## src/rtl/instr_issue_ctrl_pkg.sv

```systemverilog
// Shared definitions for the instruction issue controller: idle word, FSM
// state encoding and RISC-V base opcode constants.
package instr_issue_ctrl_pkg;

  localparam logic [31:0] NOP_INSTR = 32'h0000_0013;

  typedef enum logic [1:0] {
    IDLE  = 2'd0,
    ISSUE = 2'd1,
    HOLD  = 2'd2,
    FLUSH = 2'd3
  } state_e;

  localparam logic [6:0] OPC_R    = 7'b0110011;
  localparam logic [6:0] OPC_I    = 7'b0010011;
  localparam logic [6:0] OPC_B    = 7'b1100011;
  localparam logic [6:0] OPC_J    = 7'b1101111;
  localparam logic [6:0] OPC_JALR = 7'b1100111;
  localparam logic [6:0] OPC_S    = 7'b0100011;
  localparam logic [6:0] OPC_L    = 7'b0000011;

  function automatic logic [6:0] opcode_of(input logic [31:0] instr);
    return instr[6:0];
  endfunction

  // True for words that can redirect the fetch stream.
  function automatic logic is_ctrl_flow(input logic [31:0] instr);
    return (opcode_of(instr) == OPC_B) || (opcode_of(instr) == OPC_J) ||
           (opcode_of(instr) == OPC_JALR);
  endfunction

endpackage

```

## src/rtl/instr_issue_ctrl_fifo.sv

```systemverilog
// Power-of-two instruction queue with push/pop/flush, occupancy count and
// full/empty flags; flush has priority over any push or pop.
module instr_fifo
  import instr_issue_ctrl_pkg::*;
#(
  parameter int unsigned DEPTH = 4,
  parameter int unsigned WIDTH = 32,
  localparam int unsigned AW = $clog2(DEPTH),
  localparam int unsigned CW = $clog2(DEPTH) + 1
) (
  input  logic             clk_i,
  input  logic             rst_i,
  input  logic             push_i,
  input  logic [WIDTH-1:0] push_data_i,
  input  logic             pop_i,
  input  logic             flush_i,
  output logic [WIDTH-1:0] pop_data_o,
  output logic [CW-1:0]    count_o,
  output logic             full_o,
  output logic             empty_o
);

  logic [WIDTH-1:0] mem_q [DEPTH];
  logic [AW-1:0]    wr_ptr_q, wr_ptr_d;
  logic [AW-1:0]    rd_ptr_q, rd_ptr_d;
  logic [CW-1:0]    count_q, count_d;
  logic             do_push_s, do_pop_s;

  assign full_o     = (count_q == CW'(DEPTH));
  assign empty_o    = (count_q == '0);
  assign do_push_s  = push_i && !full_o && !flush_i;
  assign do_pop_s   = pop_i && !empty_o && !flush_i;
  assign count_o    = count_q;
  assign pop_data_o = mem_q[rd_ptr_q];

  // Pointer and occupancy next-state; pointers wrap naturally at DEPTH.
  always_comb begin
    wr_ptr_d = wr_ptr_q;
    rd_ptr_d = rd_ptr_q;
    count_d  = count_q;
    if (flush_i) begin
      wr_ptr_d = '0;
      rd_ptr_d = '0;
      count_d  = '0;
    end else begin
      if (do_push_s) begin
        wr_ptr_d = wr_ptr_q + AW'(1);
      end else begin
        wr_ptr_d = wr_ptr_q;
      end
      if (do_pop_s) begin
        rd_ptr_d = rd_ptr_q + AW'(1);
      end else begin
        rd_ptr_d = rd_ptr_q;
      end
      case ({do_push_s, do_pop_s})
        2'b10:   count_d = count_q + CW'(1);
        2'b01:   count_d = count_q - CW'(1);
        default: count_d = count_q;
      endcase
    end
  end

  always_ff @(posedge clk_i or posedge rst_i) begin
    if (rst_i) begin
      wr_ptr_q <= '0;
      rd_ptr_q <= '0;
      count_q  <= '0;
    end else begin
      wr_ptr_q <= wr_ptr_d;
      rd_ptr_q <= rd_ptr_d;
      count_q  <= count_d;
    end
  end

  always_ff @(posedge clk_i) begin
    if (do_push_s) begin
      mem_q[wr_ptr_q] <= push_data_i;
    end
  end

endmodule

```

## src/rtl/instr_issue_ctrl.sv

```systemverilog
// Instruction issue controller: queues loader words and presents them to the
// cpu one at a time, each held for a programmable number of extra cycles.
module instr_issue_ctrl
  import instr_issue_ctrl_pkg::*;
#(
  parameter int unsigned DEPTH     = 4,
  parameter logic [31:0] NOP_INSTR = instr_issue_ctrl_pkg::NOP_INSTR,
  localparam int unsigned CW       = $clog2(DEPTH) + 1
) (
  input  logic        cpu_clk,
  input  logic        cpu_rst,
  input  logic        in_valid,
  input  logic [31:0] in_instr,
  output logic        in_ready,
  input  logic [2:0]  hold_cycles,
  input  logic        redirect,
  output logic [31:0] cpu_instruction,
  output logic        cpu_instruction_RDY_BSY,
  output logic [15:0] issue_count,
  output logic        busy
);

  state_e      state_q, state_d;
  logic [31:0] instr_q, instr_d;
  logic        rdy_q, rdy_d;
  logic [15:0] issue_count_q, issue_count_d;
  logic [2:0]  hold_q, hold_d;
  logic        issue_next_s;
  logic        fifo_push_s;
  logic [31:0] fifo_data_s;
  logic [CW-1:0] fifo_count_s;
  logic        fifo_full_s, fifo_empty_s;
  logic        in_ready_s;

  // Acceptance uses registered occupancy only, never a same-cycle pop.
  assign in_ready_s  = !fifo_full_s && !redirect && (state_q != FLUSH);
  assign fifo_push_s = in_valid && in_ready_s;

  instr_fifo #(
    .DEPTH (DEPTH),
    .WIDTH (32)
  ) u_fifo (
    .clk_i       (cpu_clk),
    .rst_i       (cpu_rst),
    .push_i      (fifo_push_s),
    .push_data_i (in_instr),
    .pop_i       (issue_next_s),
    .flush_i     (redirect),
    .pop_data_o  (fifo_data_s),
    .count_o     (fifo_count_s),
    .full_o      (fifo_full_s),
    .empty_o     (fifo_empty_s)
  );

  // Issue FSM next-state, output register and counter updates.
  always_comb begin
    state_d       = state_q;
    instr_d       = instr_q;
    rdy_d         = 1'b0;
    issue_count_d = issue_count_q;
    hold_d        = hold_q;
    issue_next_s  = 1'b0;
    if (redirect) begin
      state_d = FLUSH;
      instr_d = NOP_INSTR;
      hold_d  = 3'd0;
    end else begin
      case (state_q)
        IDLE: begin
          if (!fifo_empty_s) begin
            issue_next_s = 1'b1;
          end else begin
            instr_d = NOP_INSTR;
          end
        end
        ISSUE: begin
          if (hold_cycles != 3'd0) begin
            state_d = HOLD;
            hold_d  = hold_cycles;
          end else if (!fifo_empty_s) begin
            issue_next_s = 1'b1;
          end else begin
            state_d = IDLE;
            instr_d = NOP_INSTR;
          end
        end
        HOLD: begin
          if (hold_q > 3'd1) begin
            hold_d = hold_q - 3'd1;
          end else begin
            hold_d = 3'd0;
            if (!fifo_empty_s) begin
              issue_next_s = 1'b1;
            end else begin
              state_d = IDLE;
              instr_d = NOP_INSTR;
            end
          end
        end
        FLUSH: begin
          state_d = IDLE;
          instr_d = NOP_INSTR;
        end
        default: begin
          state_d = IDLE;
          instr_d = NOP_INSTR;
          hold_d  = 3'd0;
        end
      endcase
      if (issue_next_s) begin
        state_d       = ISSUE;
        instr_d       = fifo_data_s;
        rdy_d         = 1'b1;
        issue_count_d = issue_count_q + 16'd1;
      end else begin
        rdy_d = 1'b0;
      end
    end
  end

  always_ff @(posedge cpu_clk or posedge cpu_rst) begin
    if (cpu_rst) begin
      state_q       <= IDLE;
      instr_q       <= NOP_INSTR;
      rdy_q         <= 1'b0;
      issue_count_q <= 16'd0;
      hold_q        <= 3'd0;
    end else begin
      state_q       <= state_d;
      instr_q       <= instr_d;
      rdy_q         <= rdy_d;
      issue_count_q <= issue_count_d;
      hold_q        <= hold_d;
    end
  end

  assign in_ready                = in_ready_s;
  assign cpu_instruction         = instr_q;
  assign cpu_instruction_RDY_BSY = rdy_q;
  assign issue_count             = issue_count_q;
  assign busy                    = (state_q != IDLE) || (fifo_count_s != '0);

endmodule

```

## config.mk

```make
export PLATFORM = ihp-sg13g2
export DESIGN_NAME = instr_issue_ctrl
export DESIGN_NICKNAME = d
export VERILOG_FILES = /design/src/rtl/instr_issue_ctrl_pkg.sv /design/src/rtl/instr_issue_ctrl_fifo.sv /design/src/rtl/instr_issue_ctrl.sv
export SDC_FILE = /design/constraint.sdc
export NUM_CORES = 1
export LEC_CHECK = 0
export BUFFER_PORTS_ARGS = -buffer_cell sg13g2_buf_2
export CAP_MARGIN = 30
export CORE_MARGIN = 24
export CORE_UTILIZATION = 60
export DETAILED_ROUTE_END_ITERATION = 16
export PLACE_DENSITY = 0.81
export SETUP_SLACK_MARGIN = 0.5
export SLEW_MARGIN = 20
export SYNTH_ARGS = -nofsm -noshare
export SYNTH_HDL_FRONTEND = slang
export SYNTH_HIERARCHICAL = 1
export SYNTH_SLANG_ARGS = --single-unit
```

## constraint.sdc

```tcl
create_clock -name cpu_clk -period 3.4 [get_ports cpu_clk]
set_input_delay 0 -clock cpu_clk [delete_from_list [all_inputs] [get_ports cpu_clk]]
set_output_delay 0 -clock cpu_clk [all_outputs]
set_load 0.03 [all_outputs]
```

==> After elaboration in Yosys (flattened, before gate mapping) <==
Memories as Yosys holds them, arrays and structs flattened.
Index checks and enable logic that the tools add are counted.
{ "totals": {"output_inout_bits": 51, "memories": 1, "ramBits": 128, "rom_bits": 0, "elab_cells": 84, "in_bits": 39, "latchBits": 0, "reg_bits": 61} }
{ "classes": {"mux": 32, "magnitude_cmp": 1, "reduce_logical": 25, "mul": 0, "n_eq_ne": 10, "n_div": 0, "n_bitwise": 1, "add_sub_neg": 6, "shifts": 0} }
{ "memory_table": {"columns": ["memory", "words", "word_bits", "rd", "rd_ports_with_merged_regs", "wr", "line", "text"], "rows": [
  ["u_fifo.mem_q", 4, 32, 1, 0, 1, "instr_issue_ctrl_fifo.sv:23", "logic [WIDTH-1:0] mem_q [DEPTH];"]
]} }
{ "ops": {"columns": ["operator", "count"], "rows": [
  ["$mux 32", 5],
  ["$pmux 32 s4", 1],
  ["$mux 2", 9],
  ["$add 16x1->16 const B", 1],
  ["$mux 3", 4],
  ["$pmux 3 s2", 2],
  ["$reduce_bool 3->1", 4],
  ["$mux 1", 9],
  ["$ne 4x4->1 const B", 2],
  ["$reduce_and 2->1", 4],
  ["$logic_and 1x1->1", 7],
  ["$eq 2x2->1 const B", 3],
  ["$pmux 2 s3", 1],
  ["$reduce_bool 2->1", 3],
  ["$sub 3x1->3 const B", 2],
  ["$reduce_bool 5->1", 1],
  ["$add 2x1->2 const B", 2],
  ["$eq 2x1->1 const B", 2],
  ["$add 3x1->3 const B", 1],
  ["$eq 3x3->1 const B", 1],
  ["$gt 3x1->1 const B", 1],
  ["$logic_not 1->1", 3],
  ["$logic_not 3->1", 1],
  ["$ne 3x3->1 const B", 1],
  ["other kinds (5)", 5]
]} }

==> Depth between registers and ports, before layout <==
Gate-level depths: netlist of the first run.
{ "logic_depth": {"word_depth": 11, "depth_mapped": 13, "mapped_depth_nobuf": 9} }

==> Hierarchy <==
The synthesis of the first run kept the hierarchy.
{ "by_module_without_submodules": {"columns": ["module", "seq_area_each_um2", "cells_each", "instances", "area_per_inst_um2"], "rows": [
  ["instr_fifo", 6613.5, 370, 1, 11073.3],
  ["instr_issue_ctrl", 2645.4, 250, 1, 4477.9]
]} }

==> Worst setup path before layout of the first run <==
No wires, ideal clock.
{ "synth_timing": {"path_type": "reg-to-reg", "start": "reg u_fifo.count_q[0] (netlist: u_fifo/count_o[0])", "end": "mem u_fifo.mem_q[2][10]", "n_path_buf": 3, "required_time_ps": 3278, "setup_time_ps": 122, "setup_slack_ps": 1553, "t_arrival_ps": 1726, "period_less_slack_ps": 1847, "path_stages_with_launch": 12, "path_cell_list": "dfrbpq_1 buf_16 nand2b_2 nor2_1 or2_1 a21oi_1 and2_1 buf_2 o21ai_1 nor4_2 buf_8 mux2_1"} }
{ "synth_via": {"elab_chain_len": 9} }
{ "synth_lines": {"columns": ["element", "line", "text"], "rows": [
  ["start: declaration", "instr_issue_ctrl_fifo.sv:26", "logic [CW-1:0] count_q, count_d;"],
  ["start signal: assignment", "instr_issue_ctrl_fifo.sv:72", "count_q <= count_d;"],
  ["$eq 3x3->1", "instr_issue_ctrl_fifo.sv:29", "assign full_o = (count_q == CW'(DEPTH));"],
  ["via fifo_full_s", "instr_issue_ctrl.sv:32", "logic fifo_full_s, fifo_empty_s;"],
  ["$logic_not 1->1", "instr_issue_ctrl.sv:36", "assign in_ready_s = !fifo_full_s && !redirect && (state_q != FLUSH);"],
  ["$logic_and 1x1->1 (2 in a row)", "instr_issue_ctrl.sv:36", null],
  ["via in_ready", "instr_issue_ctrl.sv:14", "output logic in_ready,"],
  ["$logic_and 1x1->1", "instr_issue_ctrl.sv:37", "assign fifo_push_s = in_valid && in_ready_s;"],
  ["via fifo_push_s", "instr_issue_ctrl.sv:29", "logic fifo_push_s;"],
  ["$logic_and 1x1->1 (2 in a row)", "instr_issue_ctrl_fifo.sv:31", "assign do_push_s = push_i && !full_o && !flush_i;"],
  ["$mux 1", "instr_issue_ctrl_fifo.sv:77", "if (do_push_s) begin"],
  ["$mux 1 (implied by the code)", "instr_issue_ctrl_fifo.sv:78", "mem_q[wr_ptr_q] <= push_data_i;"],
  ["end: declaration", "instr_issue_ctrl_fifo.sv:23", null]
]} }
The timed path passes the listed nets, and every way through them passes these cells.

==> Worst setup path after layout of the first run <==
{ "layout_timing": {"start": "reg u_fifo.count_q[2] (netlist: u_fifo/count_o[2])", "end": "mem u_fifo.mem_q[2][2]"} }
{ "layout_via": {"elab_chain_len": 9} }
{ "layout_lines": {"columns": ["element", "line"], "rows": [
  ["$eq 3x3->1", "instr_issue_ctrl_fifo.sv:29"],
  ["via fifo_full_s", "instr_issue_ctrl.sv:32"],
  ["$logic_not 1->1", "instr_issue_ctrl.sv:36"],
  ["$logic_and 1x1->1 (2 in a row)", "instr_issue_ctrl.sv:36"],
  ["$logic_and 1x1->1", "instr_issue_ctrl.sv:37"],
  ["via fifo_push_s", "instr_issue_ctrl.sv:29"],
  ["$logic_and 1x1->1 (2 in a row)", "instr_issue_ctrl_fifo.sv:31"],
  ["$mux 1", "instr_issue_ctrl_fifo.sv:77"],
  ["$mux 1 (implied by the code)", "instr_issue_ctrl_fifo.sv:78"]
]} }
The timed path passes the listed nets, and every way through them passes these cells.

==> summary.txt, run 1 <==
Run status
  – Status: finished, violations left
  – Violated checks: max-fanout violations

Place
  – Hpwl dp: 20500 um
  – Placed cell area: between 0.015 and 0.02 mm^2
  – Placer Congestion: approximately 0.53
  – IO Port Bufs: approximately 90

Drt
  – Vias per cell: 5.99
  – Router iterations before antenna repair: 4
  – Wl on Metal2: roughly 15000 um
  – Antenna-violating nets left: 0
  – Starting DRC count in detailed routing: roughly 370
  – Detailed Route WL: around 28000 um
  – DR WL Metal4: approximately 420 um
  – Via count: 5644
  – DR DRC count: 0
  – Drt wl/cell: a little over 30 um
  – WL Metal3: between 10000 and 15000 um

Setup path
  – Critical Path RT: between 3 and 4 ns
  – CP Max Fanout: 8
  – Crit path arrival time: around 2.4 ns
  – Ordered cell list for the critical path: nand2b_2 > nor2_1 > or2_1 > a21oi_1 > and2_1 > o21ai_1 > nor4_2 > buf_2 > buf_1 > mux2_1
  – Crit path capture type: flip-flop
  – Setup CP Type: flip-flop to flip-flop
  – Crit path launch type: flip-flop
  – Crit. Startpoint: u_fifo/count_o[2]$_DFFE_PP0P_
  – RR Startpoint: u_fifo/count_o[2]$_DFFE_PP0P_
  – CP max-delay cell: nor4_2
  – CP peak stage delay: roughly 0.36 ns

GRT
  – Pin count of the biggest net entering global routing: 17
  – Initial antenna violation count: 0
  – First-pass GRT wire length: approximately 44000 um
  – Total track usage: under 10%
  – GR Overflow Total: 0
  – Vias in the first global route: 6141

Timing
  – Max-fanout violation count: 1
  – Minimum clock period after layout: around 2.1 ns
  – Unrepaired setup endpoints after global routing: false
  – Pin slew with the least headroom to its limit: approximately 0.54 ns
  – Final Cycle Share: ~63%
  – Final hold slack: about 0.11 ns
  – Final setup viols: 0
  – Max-slew violation count: 0
  – Fin Setup TNS: 0 ns
  – Clock Skew: between 0.006 and 0.007 ns
  – Relative slew slack: around 80%
  – Achievable clock frequency: roughly 470 MHz
  – Final Hold Fails: 0

Floorplanning
  – Starting Density: between 60% and 70%
  – Die Ht: 209 um
  – # rows: between 40 and 50
  – Tap Cells: 0
  – Die area: ~0.044 mm^2
  – Horiz. Die Dim: ~210 um
  – # IOs: 90
  – Core ar.: 0.0249 mm^2

Clocking
  – Post-CTS Setup Bufs: 0
  – Worst-path clk slew: approximately 0.03 ns
  – CTS Buffer Depth: 3
  – CTS Hold Buffers Added: 38
  – CTS Buf Count: 49
  – Post-CTS sizing: 0
  – H-Tree Depth: 5
  – Clock latency on the worst-skew pair: 0.38 ns
  – CTS Sinks: around 190
  – CTS Root Buffer Type: buf_8
  – TritonCTS clock tree: built

Synthesis
  – Mapped Area: around 0.016 mm^2
  – Multiplexer area fraction after synthesis: 22.9%
  – Compound-gate portion of the synthesized area: under 10%
  – Synth Warn #: 4
  – Mean Syn Cell Area: roughly 25 um^2
  – Synth area leader: dfrbpq_1
  – Largest family of logic cells by synthesized area: multiplexers
  – Sequential area share after synthesis: around three fifths
  – Post-synthesis cell type count: 36
  – Synth area leaders: dfrbpq_1 60%, mux2_1 15%, mux4_1 7.8%
  – Seq cells post-synth: between 150 and 200
  – Share of the synthesized area in the top cell type: around three fifths
  – Most frequent cell after synthesis: dfrbpq_1
  – Post-synth top cells: 189 x dfrbpq_1, 127 x mux2_1, 41 x a21oi_1
  – XOR/XNOR Fraction of Synth Area: roughly 1.7%
  – Syn Inst Count: 620
  – Primary FF master, synth: dfrbpq_1
  – Post-synthesis simple-gate area fraction: 8.25%

Final layout
  – Finished Core Util: between 70 and 80%
  – Area Overhead vs Synth: 23.9%
  – Share of post-route cells with drive strength above 1: around 16%
  – Fillers: ~900
  – Area occupied by multi-input gates: 0.00562 mm^2
  – FF+latch area: about 0.0093 mm^2
  – Diode count: 0
  – Final Instance Area: slightly below 0.02 mm^2
  – Nets: 981

Worst hold path
  – HP Class: primary input to flip-flop
  – Startpoint of the worst hold path: in_valid

Power and ir drop
  – Peak supply drop: between 6 and 7 mV
  – PwrDens: roughly 310 mW/mm^2
  – Lkg Pwr: about 510 nW
  – Pwr Total: 5.89 mW

Flow run
  – Maxcap violations: 0
[per-stage QoR]
step / instances / setup WS (ns)
after detailed placement: 853 / 1.33
after global placement: 853 / 1.42
after global routing: 943 / 1.06
after floorplan: 747 / 1.55
final: 943 / 1.26
after CTS: 943 / 1.29
[cell usage in the layout (no fill, tap or decap), types with 5 or more instances in the layout]
cell	n
buf_16	16
buf_8	33
buf_1	58
dfrbpq_1	189
tiehi	128
nor2b_1	7
xnor2_1	17
a21oi_1	41
mux2_1	127
inv_1	18
buf_2	90
nand2_1	38
and2_1	8
dlygate4sd3_1	38
mux4_1	32
a221oi_1	5
nor2_1	11
nand2b_1	38
nand3_1	8
o21ai_1	5
nand4_1	10
[critical path, delay by kind of cell (launching register included)]
kind / cells / cell delay, ns
buf+inv: 2 / 0.52
compound gates: 2 / 0.28
flops: 1 / 0.24
mux: 1 / 0.24
simple gates: 5 / 0.75
[layer usage]
| metal | up-vias | global-route usage, % | share of wire (%) |
|---|---|---|---|
| Metal1 | 2910 | - | - |
| Metal3 | 75 | 13.8 | 44 |
| Metal2 | 2659 | 21.7 | 54 |
| Metal5 | - | 0 | 0 |
| Metal4 | 0 | 0.0885 | 1.5 |
[report_power, final]
part	switching [mW]	internal (mW)	total [mW]
clock	0.681	1.40	2.08
combinational	0.158	0.253	0.411
sequential	0.0912	3.31	3.40
total	0.930	4.96	5.89
[layout make-up]
type	instances	area share, %
sequential	189	48.1
clock inverter	3	0.0848
multi-input combinational	373	29.2
timing repair buffer	186	9.64
clock buffer	49	7.81
tie	128	4.82
inverter	15	0.424
[registers in the layout, summed over array words and instances (netlist names)]
| name | flops |
|---|---|
| hold_q | 3 |
| state_q | 2 |
| u_fifo/wr_ptr_q | 2 |
| cpu_instruction_RDY_BSY | 1 |
| issue_count | 16 |
| u_fifo/rd_ptr_q | 2 |
| u_fifo/count_o | 3 |
| cpu_instruction | 32 |
| u_fifo/mem_q | 128 |
[final timing paths]
path | end | slack, ns | depth (start not counted)
max reg2reg | u_fifo/mem_q[2][2]$_DFFE_PP_ | 1.26 | 10
max | u_fifo/mem_q[2][2]$_DFFE_PP_ | 1.26 | 10
min reg2reg | issue_count[15]$_DFFE_PP0P_ | 0.28 | 1
max in group asynchronous | cpu_instruction[3]$_DFFE_PP0P_ | 2.45 | 6
min in group asynchronous | hold_q[0]$_DFFE_PP0P_ | 0.31 | 3
min | u_fifo/count_o[0]$_DFFE_PP0P_ | 0.11 | 5
[cell families (layout without fill, tap and decap cells)]
logic type      count (synthesis)  after routing
xor+xnor                       18             18
simple gates                  141            141
mux                           161            161
flops                         189            189
buf+inv                        57            253
compound gates                 53             53
other cells                     1            128
No activity file was read; power rests on OpenSTA's default activity.
==> inputs of run 2 (changes only) <==
- CORE_UTILIZATION: 60 -> 58
- PLACE_DENSITY: 0.81 -> 0.79
- clock period: 3.4 -> 2 ns (I/O delays scaled with it)
==> run 2 against run 1 <==
Net effect:
- the flow still finishes with violations (max-fanout violations)
- sequential power grew 70%
- non-clock buffer count increased by 38
- clock power rose by 70%
- critical path depth increased by 2
- die area rose by 2.7%
- design area is 4.4% higher
- critical path type unchanged
- critical endpoint is now u_fifo/mem_q[1][30]$_DFFE_PP_
- largest cell class unchanged
- highest routed layer unchanged
==> summary.txt, run 2 (synthesis gave the netlist of run 1 again) <==
Flow run
  – Maxcap violations: 0

Final layout
  – Area Overhead vs Synth: 29.4%
  – Area occupied by multi-input gates: between 0.005 and 0.006 mm^2
  – Fillers: approximately 910
  – Max FFs per register: between 100 and 150
  – Commonest non-fill, non-tap cell in the layout: dfrbpq_1
  – Largest Register: u_fifo/mem_q
  – Share of post-route cells with drive strength above 1: roughly 20%
  – Most frequent cells in the layout: 184 x dfrbpq_1, 128 x tiehi, 127 x mux2_1
  – Diode count: 0
  – Nets: about 1000
  – FF+latch area: between 0.009 and 0.01 mm^2

Run status
  – Violated checks: max-fanout violations
  – Status: finished, violations left

Drt
  – Router iterations before antenna repair: 4
  – Antenna-violating nets left: 0
  – Vias per cell: between 5 and 6
  – Via count: about 5700
  – Detailed Route WL: just under 30000 um
  – DR DRC count: 0
  – Starting DRC count in detailed routing: 301
  – Drt wl/cell: between 20 and 30 um

Timing
  – Relative slew slack: between 80% and 90%
  – Max-slew violation count: 0
  – Fin Setup TNS: 0 ns
  – Achievable clock frequency: 652 MHz
  – Minimum clock period after layout: roughly 1.5 ns
  – Final Hold Fails: 0
  – Pin slew with the least headroom to its limit: ~0.42 ns
  – Unrepaired setup endpoints after global routing: true
  – Final setup viols: 0
  – Final Cycle Share: around three quarters
  – Clock Skew: between 0.004 and 0.005 ns
  – Final setup margin: 0.467 ns
  – Max-fanout violation count: 1

Worst hold path
  – HP Class: primary input to flip-flop

Floorplanning
  – Tap Cells: 0
  – Horiz. Die Dim: around 210 um
  – Die Ht: between 200 and 250 um
  – # rows: 42
  – Core ar.: 0.0260 mm^2
  – Die area: 0.0448 mm^2
  – # IOs: 90
  – Starting Density: between 50% and 60%

Clocking
  – CTS Root Buffer Type: buf_8
  – CTS Sinks: approximately 190
  – Worst-path clk slew: 0.03 ns
  – CTS Buffer Depth: 3
  – CTS Buf Count: approximately 50
  – Clock latency on the worst-skew pair: 0.37 ns
  – TritonCTS clock tree: built
  – H-Tree Depth: 5

Setup path
  – Ordered cell list for the critical path: nand2b_2 > nor2_2 > or2_1 > a21oi_2 > and2_2 > buf_2 > inv_2 > a21oi_2 > nand3b_1 > buf_2 > buf_1 > mux2_1
  – Crit path launch type: flip-flop
  – CP Max Fanout: 3
  – Critical Path RT: ~2.3 ns
  – Crit path capture type: flip-flop
  – Crit path arrival time: around 1.8 ns
  – CP max-delay cell: nand3b_1
  – CP peak stage delay: 0.19 ns
  – FF-to-FF setup slack: between 0.4 and 0.5 ns
  – Setup CP Type: flip-flop to flip-flop

Place
  – Placer Congestion: approximately 0.53
  – IO Port Bufs: between 80 and 90
  – Post-place setup slack: between 0.2 and 0.25 ns
  – Hpwl dp: 20400 um

Power and ir drop
  – PwrDens: between 400 and 500 mW/mm^2
  – Lkg Pwr: between 500 and 600 nW
  – Peak supply drop: ~12 mV

GRT
  – First-pass GRT wire length: between 40000 and 50000 um
  – GR Overflow Total: 0
  – Initial antenna violation count: 0
  – Vias in the first global route: roughly 6200
  – Pin count of the biggest net entering global routing: 17
  – Total track usage: between 8 and 9%
-- run 2: changes by cell type in the layout (fill, tap and decap cells not counted), sizes merged --
| cell | change |
|---|---|
| buf | +37 |
| dlygate4sd3 | +2 |
-- run 2: power breakdown --
group	switching, mW	internal (mW)	total [mW]
Combinational	0.268	0.458	0.727
Clock	1.14	2.38	3.53
Sequential	0.156	5.62	5.78
Total	1.57	8.46	10.0
-- run 2: worst paths after layout --
check	endpoint	start	cells past startpoint
max	u_fifo/mem_q[1][30]$_DFFE_PP_	u_fifo/count_o[0]$_DFFE_PP0P_	12
min	u_fifo/wr_ptr_q[0]$_DFFE_PP0P_	in_valid	7
max reg2reg	u_fifo/mem_q[1][30]$_DFFE_PP_	u_fifo/count_o[0]$_DFFE_PP0P_	12
min reg2reg	issue_count[15]$_DFFE_PP0P_	issue_count[15]$_DFFE_PP0P_	1
max in group asynchronous	issue_count[5]$_DFFE_PP0P_	cpu_rst	6
min in group asynchronous	cpu_instruction_RDY_BSY$_DFF_PP0_	cpu_rst	3
-- run 2: repair_timing --
item / 4_1_cts / 5_1_grt
pin swaps: 2 / 8
setup buffers: 7 / 24
gates cloned: 0 / 0
endpoints found under the setup margin: 139 / 135
gates resized for setup: 29 / 39
endpoints found under the hold margin: 140 / 0
hold buffers: 40 / 0
-- run 2: layout make-up --
class,count,share of cell area (%)
timing repair buffer,224,13.2
sequential,189,46.1
tie,128,4.62
inverter,15,0.424
multi-input combinational,373,28.1
clock buffer,50,7.51
clock inverter,3,0.0812
-- run 2: critical path, delay by kind of cell, from the launching register on --
family          cells  cell delay (ns)
compound gates      2             0.16
mux                 1             0.15
buf+inv             4             0.38
simple gates        5             0.56
flops               1             0.18
-- run 2: metrics by stage --
| step | cell area, um^2 | hold slack [ns] | power, mW | std cells | util [%] |
|---|---|---|---|---|---|
| after detailed placement | 17200 | 0.215 | 6.44 | 858 | 66.3 |
| final | 20100 | 0.163 | 10.0 | 982 | 77.4 |
| after global routing | 20100 | 0.167 | 10.3 | 982 | 77.4 |
| after CTS | 19600 | 0.0686 | 10.0 | 958 | 75.3 |
| after global placement | 17200 | 0.213 | 6.40 | 858 | 66.3 |
| after floorplan | 16600 | 0.128 | 6.26 | 747 | - |
-- run 2: metal layers --
metal | GRT usage, % | vias up | routed length [um] | part of all wire, %
Metal3 | 13.7 | 97 | 12800 | 44
Metal2 | 20.4 | 2638 | 15700 | 54
Metal4 | 0.0586 | 0 | 463 | 1.6
Metal5 | 0 | - | 0 | 0
Metal1 | - | 2978 | - | -
